[src/rtl/mem_loader_pkg.sv]
// mem_loader_pkg: shared state encoding, memory depth and I/O addresses for mem_loader
package mem_loader_pkg;
   localparam int MEM_DEPTH = 64;
   localparam logic [0:0] LOAD = 1'b0;
   localparam logic [0:0] RUN  = 1'b1;
   localparam logic [5:0] IO_IN_ADDR  = 6'h3E;
   localparam logic [5:0] IO_OUT_ADDR = 6'h3F;
endpackage

[src/rtl/ram64x8.sv]
// ram64x8: 64x8 RAM, one synchronous write port, one combinational read port, no reset
module ram64x8 (
   input  logic       clk,
   input  logic       we,
   input  logic [5:0] waddr,
   input  logic [7:0] wdata,
   input  logic [5:0] raddr,
   output logic [7:0] rdata
);
   logic [7:0] mem_q [0:63];
   always_ff @(posedge clk)
      if (we) mem_q[waddr] <= wdata;
   assign rdata = mem_q[raddr];
endmodule

[src/rtl/mem_loader.sv]
// mem_loader: byte loader for a processor RAM with LOAD/RUN control; MEM_LOADER_IO_EN maps gpio at 6'h3E/6'h3F
module mem_loader
   import mem_loader_pkg::*;
#(
   parameter int DEPTH = MEM_DEPTH
) (
   input  logic       clk,
   input  logic       clr,
   input  logic [5:0] cpu_addr,
   input  logic       cpu_we,
   input  logic [7:0] cpu_wdata,
   output logic [7:0] cpu_rdata,
   output logic       cpu_clr_n,
   input  logic       ld_valid,
   input  logic [7:0] ld_data,
   input  logic       ld_last,
   output logic       ld_ready,
   input  logic       ld_start,
   input  logic       run_req,
   input  logic [7:0] gpio_in,
   output logic [7:0] gpio_out
);
   logic [0:0] state_q, state_d;
   logic [5:0] wptr_q, wptr_d;
   logic       clr_n_q, clr_n_d;
   logic       accept, last_word, cpu_wr, io_hit, ram_we;
   logic [7:0] ram_rdata;
   assign ld_ready  = state_q == LOAD;
   assign cpu_clr_n = clr_n_q;
   assign accept    = ld_valid & ld_ready;
   assign last_word = wptr_q == 6'(DEPTH - 1);
   assign cpu_wr    = state_q == RUN & cpu_we & ~ld_start;
   always_comb begin
      state_d = state_q;
      wptr_d  = wptr_q;
      if (state_q == LOAD) begin
         wptr_d  = accept && !last_word ? wptr_q + 6'd1 : wptr_q;
         state_d = (accept && (ld_last || last_word)) || run_req ? RUN : LOAD;
      end else if (ld_start) begin
         state_d = LOAD;
         wptr_d  = '0;
      end
      clr_n_d = state_d == RUN;
   end
   always_ff @(posedge clk)
      if (clr) begin
         state_q <= LOAD;
         wptr_q  <= '0;
         clr_n_q <= 1'b0;
      end else begin
         state_q <= state_d;
         wptr_q  <= wptr_d;
         clr_n_q <= clr_n_d;
      end
   // loader and processor writes are exclusive because they live in different states
   assign ram_we = ~clr & (accept | (cpu_wr & ~io_hit));
   ram64x8 u_ram (
      .clk   (clk),
      .we    (ram_we),
      .waddr (accept ? wptr_q : cpu_addr),
      .wdata (accept ? ld_data : cpu_wdata),
      .raddr (cpu_addr),
      .rdata (ram_rdata)
   );
`ifdef MEM_LOADER_IO_EN
   logic [7:0] sync1_q, sync2_q, gpio_q, gpio_d;
   assign io_hit    = cpu_addr == IO_IN_ADDR || cpu_addr == IO_OUT_ADDR;
   assign gpio_d    = cpu_wr && cpu_addr == IO_OUT_ADDR ? cpu_wdata : gpio_q;
   assign cpu_rdata = cpu_addr == IO_IN_ADDR ? sync2_q : cpu_addr == IO_OUT_ADDR ? gpio_q : ram_rdata;
   assign gpio_out  = gpio_q;
   always_ff @(posedge clk)
      if (clr) begin
         sync1_q <= '0;
         sync2_q <= '0;
         gpio_q  <= '0;
      end else begin
         sync1_q <= gpio_in;
         sync2_q <= sync1_q;
         gpio_q  <= gpio_d;
      end
`else
   logic unused_gpio;
   assign unused_gpio = ^gpio_in;
   assign io_hit      = 1'b0;
   assign cpu_rdata   = ram_rdata;
   assign gpio_out    = 8'h00;
`endif
endmodule

[config.mk]
export PLATFORM = asap7
export DESIGN_NAME = mem_loader
export DESIGN_NICKNAME = d
export VERILOG_FILES = /design/src/rtl/mem_loader_pkg.sv /design/src/rtl/ram64x8.sv /design/src/rtl/mem_loader.sv
export SDC_FILE = /design/constraint.sdc
export NUM_CORES = 1
export LEC_CHECK = 0
export BUFFER_PORTS_ARGS = -buffer_cell BUFx3_ASAP7_75t_R
export CELL_PAD_IN_SITES_DETAIL_PLACEMENT = 2
export CELL_PAD_IN_SITES_GLOBAL_PLACEMENT = 2
export CORE_MARGIN = 3
export CORE_UTILIZATION = 43
export CORNER = BC
export DETAILED_ROUTE_END_ITERATION = 12
export MAX_ROUTING_LAYER = M5
export PLACE_DENSITY = 0.85
export SLEW_MARGIN = 20
export SYNTH_ARGS = -nofsm -noshare
export SYNTH_HDL_FRONTEND = slang
export SYNTH_SLANG_ARGS = --single-unit
[constraint.sdc]
# times in ps, capacitances in fF
create_clock -name clk -period 280 [get_ports clk]
set_input_delay 14 -clock clk [delete_from_list [all_inputs] [get_ports clk]]
set_output_delay 14 -clock clk [all_outputs]
set_load 2 [all_outputs]
Yosys cells after proc, flatten, opt, wreduce, memory -nomap -nowiden
Memories as Yosys holds them, arrays and structs flattened.
Index checks and enable logic that the tools add are counted.
- muxes and demuxes: 10
- equality and inequality tests: 2
- add/subtract/negate cells: 1
- reductions and logical operators: 7
- bitwise logic cells: 8
- operators with widths (operator ; number):
    6-bit 2-to-1 mux ; 4
    8-bit 2-to-1 mux ; 1
    6-bit by 1-bit adder with 6-bit output, second input constant ; 1
    6-bit equality test, second input constant ; 1
    1-bit 2-to-1 mux ; 5
    1-bit AND ; 4
    1-bit inverter ; 3
    1-bit logical AND ; 2
    1-bit logical OR ; 2
    2-bit inequality test, second input constant ; 1
    2-bit AND reduction ; 1
    2-bit nonzero test ; 1
    1-bit logical NOT ; 1
    1-bit bitwise OR ; 1
- logic and storage cells: 31
- bits in writable memories: 512
- input port bits: 37
- register bits after elaboration: 7
- memories kept: 1
- output and inout port bits: 18
- memory list (name ; words ; bits a word ; read ports ; clocked after Yosys merged registers in ; wr ports ; RTL line ; source):
    u_ram.mem_q ; 64 ; 8 ; 1 ; 0 ; 1 ; ram64x8.sv:10 ; logic [7:0] mem_q [0:63];

Longest topological paths before layout
Gate-level depths: netlist (run 1).
- depth after elaboration: 6
- gate-level depth with buffers: 11
- gate-level depth less buffers: 6

Cells and area by module
Synthesis (run 1) repeated with hierarchy kept, for this count alone.
- cell total of the unflattened synthesis: 2840
- area, all modules: 354.207 µm²
- by module, submodules not included (module ; instances ; cells an instance ; area each (µm²) ; seq. area each (µm²)):
    ram64x8 ; 1 ; 2753 ; 345.109 ; 149.299
    mem_loader ; 1 ; 87 ; 9.098 ; 2.041

Worst setup path before layout (run 1)
No wires, ideal clock.
- path kind: register to register
- start point: register cpu_clr_n (netlist name)
- end point: memory u_ram.mem_q[49][5]
- data required time: 264.9 ps
- cell stages (with the launch flop): 11
- setup time: 15.1 ps
- period minus slack after synthesis: 259.9 ps
- data arrival time: 244.8 ps
- path slack: 20.1 ps
- buffers on the path: 4
- cells stage by stage: DFFHQNx1 NAND2x2 BUFx6f NOR2x1 AO221x2 BUFx3 OR4x1 BUFx3 BUFx6f NAND2x1 OA21x2
- RTL lines (element ; RTL line):
    end: declaration ; ram64x8.sv:10

Final worst setup path (run 1)
- start point: memory u_ram.mem_q[25][0]
- end point: output cpu_rdata[0]
- word-level cells in the longest chain between the ends: 1
- RTL lines (element ; RTL line ; source):
    memory read 64 x 8 bit ; - ;
    end: declaration ; mem_loader.sv:12 ; output logic [7:0] cpu_rdata,
Every way passes these cells.

==> metrics.md, run 1 <==
| Metric | Value |
|---|---|
| Site Rows | `about 110` |
| H-tree Lvls | `1` |
| Top Metal Used | `M5` |
| Placed Area | `around 370 um^2` |
| # IOs | `between 50 and 60` |
| CP endpoint kind | `output pin` |
| Mapped Area | `373.8 um^2` |
| Leak pwr | `271.3 nW` |
| CTS max path bufs | `3` |
| Worst Path Arrival | `271 ps` |
| Fmax | `3515 MHz` |
| Design area | `385.9 um^2` |
| Fillers | `a little over 5000` |
| Failing checks | `setup timing` |
| Outcome | `complete, but fails checks` |
| Yosys Warn Count | `1` |
| Worst-Skew Late Latency | `around 80 ps` |
| Largest net degree at the start of global routing | `65` |
| Placed Instances | `~3000` |
| Grt total ovfl | `0` |
| # DRC | `0` |
| Ant. Diodes | `0` |
| Required time worst endpoint | `approximately 270 ps` |
| Synth async-reset ratio | `0` |
| Maximum VDD drop | `between 7 and 8 mV` |
| Slowest stage cell, crit path | `DFFHQNx1` |
| Routed Antenna Nets | `0` |
| Vias | `around 25000` |
| Vias/cell | `7.961` |
| Top cells by area, synth | `DFFHQNx1, NAND2x1, OA21x2` |
| Setup Skew | `10.03 ps` |
| DR iter-0 viols | `485` |
| Detailed placement HPWL | `~6000 um` |
| Reg-to-Reg End | `u_ram.mem_q[0][1]` |
| Clock-pin slew on the worst setup and hold paths | `~15 ps` |
| Ys flop type | `DFFHQNx1` |
| Non-filler cells, final | `approximately 3100` |
| Min-delay src | `ld_data[7]` |
| Reg area | `around 150 um^2` |
| Hold Path Stages | `5` |
| Drt pass-1 iters | `5` |
| Area of the multi-input gates | `180.0 um^2` |
| Hold Path Sink | `u_ram.mem_q[50][7]` |
| PnR worst setup slack | `-4.501 ps` |
| Share of cells above drive strength 1 | `0.3868` |
| CTS Root Cell | `BUFx8` |
| Placeable Area | `about 860 um^2` |
| HP Class | `input port to flop` |
| CTS tree | `done` |
| Global-route wire length before repair | `between 10000 and 15000 um` |
| Fin. max-slew vios | `0` |
| Worst slew margin | `0.6606` |
| Area leader, netlist | `DFFHQNx1` |
| CP startpoint kind | `flop` |
| Top post-synthesis cells by count | `NAND2x1, DFFHQNx1, OA21x2, INVx1, OA211x2` |
| Fin. Hold Viols | `0` |
| Final Cycle Share | `1.016` |
| Unique masters post-synth | `37` |
| Final worst path period need | `between 200 and 300 ps` |
| M4 wire len | `~530 um` |
| Port Buffers | `38` |
| Cell area power density | `approximately 19000 mW/mm^2` |
| Initial core utilization | `0.4356` |
| Setup TNS | `-10.96 ps` |
| WL per Instance | `a little under 3 um` |
| Die ar. | `around 0.0013 mm^2` |
| Number of setup violations in the final report | `6` |
| Area Growth Syn to Fin | `3.245%` |
| Die width | `between 30 and 40 um` |
| Post-Route WL | `9218 um` |
| Mapped Cells | `roughly 2900` |
| Post-synthesis register bit count | `519` |
| Register area share after synthesis | `0.4049` |
| Worst path max stage delay | `42 ps` |
| Die height | `approximately 35 um` |
| Final Power | `about 7 mW` |
| Worst slew pin tran | `between 100 and 150 ps` |
| Critical R2R Launch | `cpu_clr_n` |
| Final Net Count | `a little under 3000` |
| RSZ-0062 raised after global routing | `yes` |
| Top-count cell post-synth | `NAND2x1` |
| Vias in the first global route | `approximately 24000` |
| Gr usage total | `0.1086` |
| Worst reg-to-reg setup slack | `-1 ps` |
| Worst Reg-to-Reg Cells | `9` |
| Hold Slack | `a little under 9 ps` |
| Mean Syn Cell Area | `between 0.1 and 0.15 um^2` |
| CP Cell Sequence | `NAND2x1 > OA211x2 > OR5x1 > AO33x2 > AO31x2 > BUFx3` |
| GP Congestion | `between 0.6 and 0.7` |
| Num CTS Buffers | `29` |
| # Max-Cap Violations | `0` |
| Clock Sinks | `519` |
| M3 WL | `4963 um` |
| Synth top area share | `0.4049` |
| Setup CP Type | `flop to output pin` |
| Wl on M2 | `3537 um` |
| Crit-path max FO | `2` |
==> logic make-up (layout without fill, tap and decap cells) <==
family | after synthesis | after routing | share of synthesized area
buffers and inverters | 530 | 516 | 0.1144
AOI/OAI and AO/OA | 820 | 820 | 0.2383
DFF | 519 | 519 | 0.4049
and+or+nand+nor | 1006 | 1007 | 0.2423
other | 1 | 8 | 0.0001170
==> per-layer routing <==
layer,up-vias,track usage
M1,9517,-
M2,14520,0.1822
M3,847,0.1921
M4,125,0.01099
M5,0,0.01285
M6,0,-
M7,-,-
==> state kept, by name, summed over array words and instances, names as in the netlist <==
signal,flops
cpu_clr_n,1
u_ram.mem_q,512
wptr_q,6
==> what timing repair did <==
action,CTS,global route
hold endpoints to repair,147,0
gates cloned,0,1
hold buffers,31,0
endpoints found under the setup margin,19,216
pin swaps,20,25
setup buffers,17,25
gates resized for setup,5,30
==> per-stage QoR <==
stage | utilization | setup WS, ps
2_1_floorplan | - | 20.10
4_1_cts | 0.4458 | -9.838
3_5_place_dp | 0.4268 | -0.4491
5_1_grt | 0.4497 | -12.05
6_report | 0.4497 | -4.501
3_3_place_gp | 0.4268 | 3.246
==> area by class of cell <==
cell class | instances | area share
tie cells | 8 | 0.0009067
repair buffers | 243 | 0.06298
well taps | 271 | 0.02048
multi-input cells | 1827 | 0.4664
inverters | 221 | 0.02512
clock buffers | 44 | 0.03011
flip-flops and latches | 519 | 0.3922
clock inverters | 8 | 0.001813
==> worst max path at each step <==
stage	slack (ps)	startpoint	end	cells after the start
after floorplan	20	cpu_clr_n	u_ram.mem_q[49][5]	10
after global placement	3	cpu_clr_n	u_ram.mem_q[56][6]	9
after detailed placement	-0.4	cpu_clr_n	u_ram.mem_q[56][6]	9
after CTS	-10	u_ram.mem_q[4][6]	cpu_rdata[6]	6
after global routing	-12	u_ram.mem_q[52][4]	cpu_rdata[4]	6
final	-5	u_ram.mem_q[25][0]	cpu_rdata[0]	6
==> cell usage in the layout, fill, tap and decap left out, types with 5 or more instances in the layout <==
cell type and n:
NOR2x1 6, INVx1 220, OR5x1 32, INVx3 7, BUFx6f 38, OA21x2 516, BUFx12 5, OR2x2 15
AO21x1 30, BUFx16f 26, AND3x1 18, DFFHQNx1 518, AO33x2 22, OA211x2 219, AOI211x1 6, NAND2x1 802
BUFx3 159, BUFx4f 13, OR4x1 87, AND2x2 20, TIELOx1 8, OR3x1 14, BUFx2 36, AOI21x1 8
==> worst max-delay path, delay by kind of cell, from the launching register on <==
family,cells,cell delay (ps)
compound gates,3,85
buf+inv,1,15
flops,1,42
simple gates,2,47
==> power breakdown <==
group          total, mW  switching [mW]  internal, mW  leakage [nW]
registers           3.59           0.249          3.34          66.7
clock network       2.22            1.03          1.19          12.0
logic               1.35           0.604         0.748           193
Power figures use the tool's default switching activity.
==> run 2: changes to the inputs <==
CELL_PAD_IN_SITES_DETAIL_PLACEMENT = not set   (was 2)
CELL_PAD_IN_SITES_GLOBAL_PLACEMENT = not set   (was 2)
CORE_UTILIZATION = 60   (was 43)
PLACE_DENSITY = 0.81   (was 0.85)
==> metrics.md, run 2 (synthesis gave the netlist of run 1 again) <==
| Metric | Value |
|---|---|
| Worst reg-to-reg setup slack | `between 1 and 1.5 ps` |
| Port Buffers | `38` |
| Final Cycle Share | `1.003` |
| Initial core utilization | `0.6111` |
| Post-Route WL | `7592 um` |
| Fillers | `about 2900` |
| Number of setup violations in the final report | `3` |
| Design area | `approximately 380 um^2` |
| Hold Slack | `between 5 and 6 ps` |
| Global-route wire length before repair | `between 10000 and 15000 um` |
| Area of the multi-input gates | `between 150 and 200 um^2` |
| Non-filler cells, final | `3036` |
| Final worst path period need | `roughly 280 ps` |
| CTS Root Cell | `BUFx8` |
| Critical Path Start | `cpu_addr[0]` |
| Final Net Count | `2871` |
| Drt pass-1 iters | `6` |
| Critical R2R Launch | `cpu_clr_n` |
| Placeable Area | `approximately 610 um^2` |
| Maximum VDD drop | `~7 mV` |
| CTS tree | `done` |
| Setup TNS | `-1.423 ps` |
| Vias/cell | `about 8.1` |
| Clock Sinks | `about 520` |
| CP Cell Sequence | `BUFx8 > INVx3 > BUFx24 > NAND2x1 > AO33x2 > OR4x1 > AND5x2 > OR3x1 > BUFx3` |
| Fmax | `~3600 MHz` |
| RSZ-0062 raised after global routing | `yes` |
| Placed Instances | `just under 3000` |
| Worst-Skew Late Latency | `80 ps` |
| Gr usage total | `0.1180` |
| H-tree Lvls | `1` |
| Detailed placement HPWL | `4983 um` |
| Worst slew margin | `0.6119` |
| Ant. Diodes | `0` |
| Required time worst endpoint | `between 200 and 300 ps` |
| Placed Area | `between 300 and 400 um^2` |
| Fin. Hold Viols | `0` |
| Cell area power density | `about 19000 mW/mm^2` |
| WL per Instance | `2.501 um` |
| DR iter-0 viols | `approximately 480` |
| Outcome | `complete, but fails checks` |
| CTS max path bufs | `3` |
| Worst Path Arrival | `between 200 and 300 ps` |
| CP endpoint kind | `output pin` |
| HP Class | `input port to flop` |
| Worst Setup EP | `cpu_rdata[4]` |
| # IOs | `55` |
| # DRC | `0` |
| CP startpoint kind | `input port` |
| Worst slew pin tran | `124.2 ps` |
| GP Congestion | `about 0.64` |
| Clock-pin slew on the worst setup and hold paths | `between 15 and 20 ps` |
| Worst Reg-to-Reg Cells | `9` |
| Num CTS Buffers | `27` |
| Commonest non-fill, non-tap cell in the layout | `NAND2x1` |
| Setup Skew | `between 10 and 15 ps` |
| Largest register FFs | `a little over 500` |
| Vias | `24600` |
| Vias in the first global route | `22120` |
| Site Rows | `slightly above 90` |
| PnR worst setup slack | `-0.8177 ps` |
| Grt total ovfl | `0` |
| Most frequent cells in the layout | `NAND2x1, DFFHQNx1, OA21x2` |
| Fin. max-slew vios | `0` |
| Top reg by flops | `u_ram.mem_q` |
| Die width | `about 31 um` |
| Routed Antenna Nets | `0` |
| Reg area | `approximately 150 um^2` |
| Largest net degree at the start of global routing | `73` |
| Worst path max stage delay | `35 ps` |
| Slowest stage cell, crit path | `INVx3` |
| # Max-Cap Violations | `0` |
| Area Growth Syn to Fin | `1.845%` |
| Die ar. | `~960 um^2` |
| Reg-to-Reg End | `u_ram.mem_q[16][0]` |
| Setup CP Type | `input port to output pin` |
| Share of cells above drive strength 1 | `0.3826` |
| Crit-path max FO | `44` |
| Die height | `30.96 um` |
| Failing checks | `setup timing` |
| Leak pwr | `approximately 270 nW` |
[run 2: cell count changes in the layout (fill, tap and decap cells not counted), moves of 3 or more]
cell	previous run	this run
BUFx3	159	165
INVx5	0	3
BUFx6f	38	28
BUFx4f	13	4
[run 2: where the power goes]
part / leakage, nW / internal (mW) / total (mW) / switching, mW
clock: 12.0 / 1.16 / 2.19 / 1.03
sequential: 66.7 / 3.34 / 3.59 / 0.245
combinational: 189 / 0.735 / 1.31 / 0.580
total: 267 / 5.24 / 7.09 / 1.85
[run 2: layer usage]
| metal | wire (um) | track usage | share of wire |
|---|---|---|---|
| M2 | 2699 | 0.2034 | 0.36 |
| M3 | 3962 | 0.2023 | 0.52 |
| M4 | 747 | 0.01527 | 0.098 |
| M5 | 183 | 0.01371 | 0.024 |
| M6 | 0 | - | 0 |
| M7 | 0 | - | 0 |
[run 2: worst min path at each step]
stage	startpoint	cells past startpoint	end
after detailed placement	clr	2	cpu_clr_n
after floorplan	run_req	2	cpu_clr_n
after global routing	ld_data[5]	5	u_ram.mem_q[49][5]
after global placement	clr	2	cpu_clr_n
after CTS	clr	7	wptr_q[2]
final	ld_data[3]	5	u_ram.mem_q[48][3]
[run 2: layout make-up]
class / count / share of cell area
clock buffers: 39 / 0.02922
multi-input cells: 1826 / 0.4724
clock inverters: 10 / 0.003255
tie cells: 8 / 0.0009192
flip-flops and latches: 519 / 0.3976
inverters: 221 / 0.02547
well taps: 182 / 0.01394
repair buffers: 231 / 0.05726
[run 2: stage by stage]
step                        util  setup WS, ps  power [mW]
after floorplan                -         20.10       4.803
after global placement    0.5924         12.75       4.920
after detailed placement  0.5924         10.81       4.943
after CTS                 0.6187        -3.310       7.061
after global routing      0.6224        -5.519       7.228
final                     0.6224       -0.8177       7.087
[run 2: timing repair]
item / 4_1_cts / 5_1_grt
setup endpoints to repair: 5 / 7
pin swaps: 15 / 41
resized for setup: 1 / 4
setup buffers: 11 / 23
hold endpoints to repair: 66 / 0
hold buffers: 35 / 0
[run 2: critical path, delay by kind of cell]
kind,cells,cell delay (ps)
buffers and inverters,4,101
AND/OR/NAND/NOR,4,89
AO/OA/AOI/OAI,1,31
==> run 3: changes to the inputs <==
ABC_AREA = 1   (was not set)
==> metrics.md, run 3 <==
| Metric | Value |
|---|---|
| Hold Path Sink | `u_ram.mem_q[29][5]` |
| Initial core utilization | `0.6078` |
| WL per Instance | `roughly 2.7 um` |
| Area Growth Syn to Fin | `5.326%` |
| Min-delay src | `cpu_wdata[5]` |
| Post-Route WL | `around 9000 um` |
| Reg-to-Reg End | `u_ram.mem_q[6][0]` |
| Fillers | `3258` |
| Routed Antenna Nets | `0` |
| Worst Path Arrival | `between 200 and 300 ps` |
| HP Class | `input port to flop` |
| Share of cells above drive strength 1 | `0.1427` |
| # Max-Cap Violations | `0` |
| Port Buffers | `38` |
| Die width | `~33 um` |
| Required time worst endpoint | `266 ps` |
| Mapped Area | `approximately 440 um^2` |
| GP Congestion | `around 0.63` |
| Leak pwr | `approximately 280 nW` |
| Final Cycle Share | `0.9855` |
| Number of setup violations in the final report | `0` |
| Global-route wire length before repair | `between 10000 and 15000 um` |
| Mapped Cells | `3148` |
| RSZ-0062 raised after global routing | `no` |
| CTS Root Cell | `BUFx8` |
| Non-filler cells, final | `about 3400` |
| Worst slew pin tran | `160.1 ps` |
| CP endpoint kind | `output pin` |
| Ant. Diodes | `0` |
| Detailed placement HPWL | `6373 um` |
| Gr usage total | `0.1278` |
| Site Rows | `between 90 and 100` |
| Num CTS Buffers | `27` |
| Core Util, Final | `0.6401` |
| Hold Slack | `5.582 ps` |
| Setup Buffers After CTS | `0` |
| Clock Sinks | `slightly above 500` |
| Design area | `~460 um^2` |
| Most frequent cells in the layout | `OAI21x1, DFFHQNx1, NOR2x1` |
| Commonest non-fill, non-tap cell in the layout | `OAI21x1` |
| Outcome | `finished clean` |
| DR iter-0 viols | `687` |
| Maximum VDD drop | `7.825 mV` |
| Setup WS pre-CTS | `9.131 ps` |
| Mean Syn Cell Area | `approximately 0.14 um^2` |
| Top post-synthesis cells by count | `OAI21x1, DFFHQNx1, NOR2x1, NAND3x1, NAND2x1` |
| Worst reg-to-reg setup slack | `between 9 and 10 ps` |
| Fin. max-slew vios | `0` |
| CP startpoint kind | `input port` |
| Placeable Area | `~700 um^2` |
| Setup CP Type | `input port to output pin` |
| Final Power | `around 8.6 mW` |
| Drt pass-1 iters | `4` |
| Worst Reg-to-Reg Cells | `9` |
| Vias | `between 20000 and 30000` |
| CTS tree | `done` |
| Largest net degree at the start of global routing | `between 50 and 60` |
| Top cells by area, synth | `DFFHQNx1, OAI21x1, NAND3x1` |
| Yosys Warn Count | `1` |
| Area leader, netlist | `DFFHQNx1` |
| Vias in the first global route | `between 20000 and 30000` |
| Grt total ovfl | `0` |
| CTS max path bufs | `3` |
| Synth async-reset ratio | `0` |
| Critical R2R Launch | `cpu_clr_n` |
| Unique masters post-synth | `27` |
| Placed Instances | `about 3300` |
| Fmax | `around 3600 MHz` |
| Setup Skew | `~8.0 ps` |
| Top reg by flops | `u_ram.mem_q` |
| Placed Area | `approximately 440 um^2` |
| Crit-path max FO | `32` |
| Vias/cell | `8.168` |
| Synth top area share | `0.3457` |
| Clock-pin slew on the worst setup and hold paths | `~15 ps` |
| Final Net Count | `3206` |
| # IOs | `55` |
| H-tree Lvls | `1` |
| # DRC | `0` |
| Cell area power density | `approximately 19000 mW/mm^2` |
| Die ar. | `0.001090 mm^2` |
| Ys flop type | `DFFHQNx1` |
| PnR worst setup slack | `slightly above 4 ps` |
| Worst-Skew Late Latency | `between 70 and 80 ps` |
| Final worst path period need | `roughly 280 ps` |
| Die height | `between 30 and 40 um` |
| Worst slew margin | `0.4997` |
| Fin. Hold Viols | `0` |
| Register area share after synthesis | `0.3457` |
| Hold Path Stages | `6` |
| Largest register FFs | `between 500 and 600` |
| Setup TNS | `0 ps` |
| Post-synthesis register bit count | `519` |
| Top-count cell post-synth | `OAI21x1` |
## run 3: cell types whose count changed in the layout (fill, tap and decap cells not counted), moves of 32 or more
| cell | previous run | this run |
|---|---|---|
| OA211x2 | 219 | 0 |
| AOI211x1 | 6 | 112 |
| OR4x1 | 87 | 0 |
| BUFx6f | 28 | 81 |
| NAND3x1 | 0 | 353 |
| OA21x2 | 516 | 14 |
| NAND2x1 | 802 | 260 |
| AOI21x1 | 8 | 70 |
| OR5x1 | 32 | 0 |
| AND2x4 | 2 | 34 |
| INVx1 | 220 | 137 |
| AO21x1 | 32 | 157 |
| OAI21x1 | 1 | 740 |
| NOR2x1 | 6 | 377 |
## run 3: power breakdown
group	switching [mW]	total, mW	internal [mW]
combinational	1.19	2.02	0.831
clock	1.03	2.24	1.22
sequential	0.502	4.37	3.87
## run 3: cell families after synthesis
kind of cell / count (synthesis) / share of synthesized area
AO/OA/AOI/OAI: 1093 / 0.2952
buffers and inverters: 451 / 0.07607
flip-flops: 519 / 0.3457
other: 1 / 0.00009992
AND/OR/NAND/NOR: 1084 / 0.2829
## run 3: worst max path at each step
stage / startpoint / slack, ps / to
after global routing: cpu_addr[2] / 3 / cpu_rdata[5]
after detailed placement: cpu_clr_n / 9 / u_ram.mem_q[33][1]
final: cpu_addr[2] / 4 / cpu_rdata[1]
after CTS: cpu_clr_n / 10 / u_ram.mem_q[51][6]
after global placement: cpu_clr_n / 14 / u_ram.mem_q[46][0]
after floorplan: cpu_clr_n / 37 / u_ram.mem_q[5][6]
## run 3: layer usage
metal	global-route usage	up-vias	part of all wire	wire, um
M7	-	-	0	0
M6	-	0	0	0
M5	0.01270	0	0.018	165
M4	0.01809	116	0.10	945
M3	0.2054	1569	0.50	4603
M2	0.2370	15780	0.37	3402
M1	-	10610	-	-
## run 3: timing repair
item / 4_1_cts / 5_1_grt
endpoints found under the setup margin: 0 / 14
hold buffers: 58 / 0
gates resized for setup: 0 / 1
hold endpoints to repair: 77 / 0
## run 3: critical path, cell delays in order
cell and delay (ps):
BUFx3 22, INVx3 28, BUFx6f 26, OAI21x1 25, NOR2x1 15, OAI21x1 12, AOI21x1 18, OAI21x1 12
NAND2x1 17, BUFx3 17
## run 3: area by class of cell
cell class	instances	area, um^2	area share
Sequential cell	519	151.4	0.3283
Clock buffer	42	11.84	0.02568
Tie cell	8	0.3499	0.0007589
Clock inverter	7	0.8165	0.001771
Timing Repair Buffer	280	28.93	0.06274
Multi-Input combinational cell	2178	253.4	0.5495
Tap cell	248	7.232	0.01568
Inverter	155	7.173	0.01556
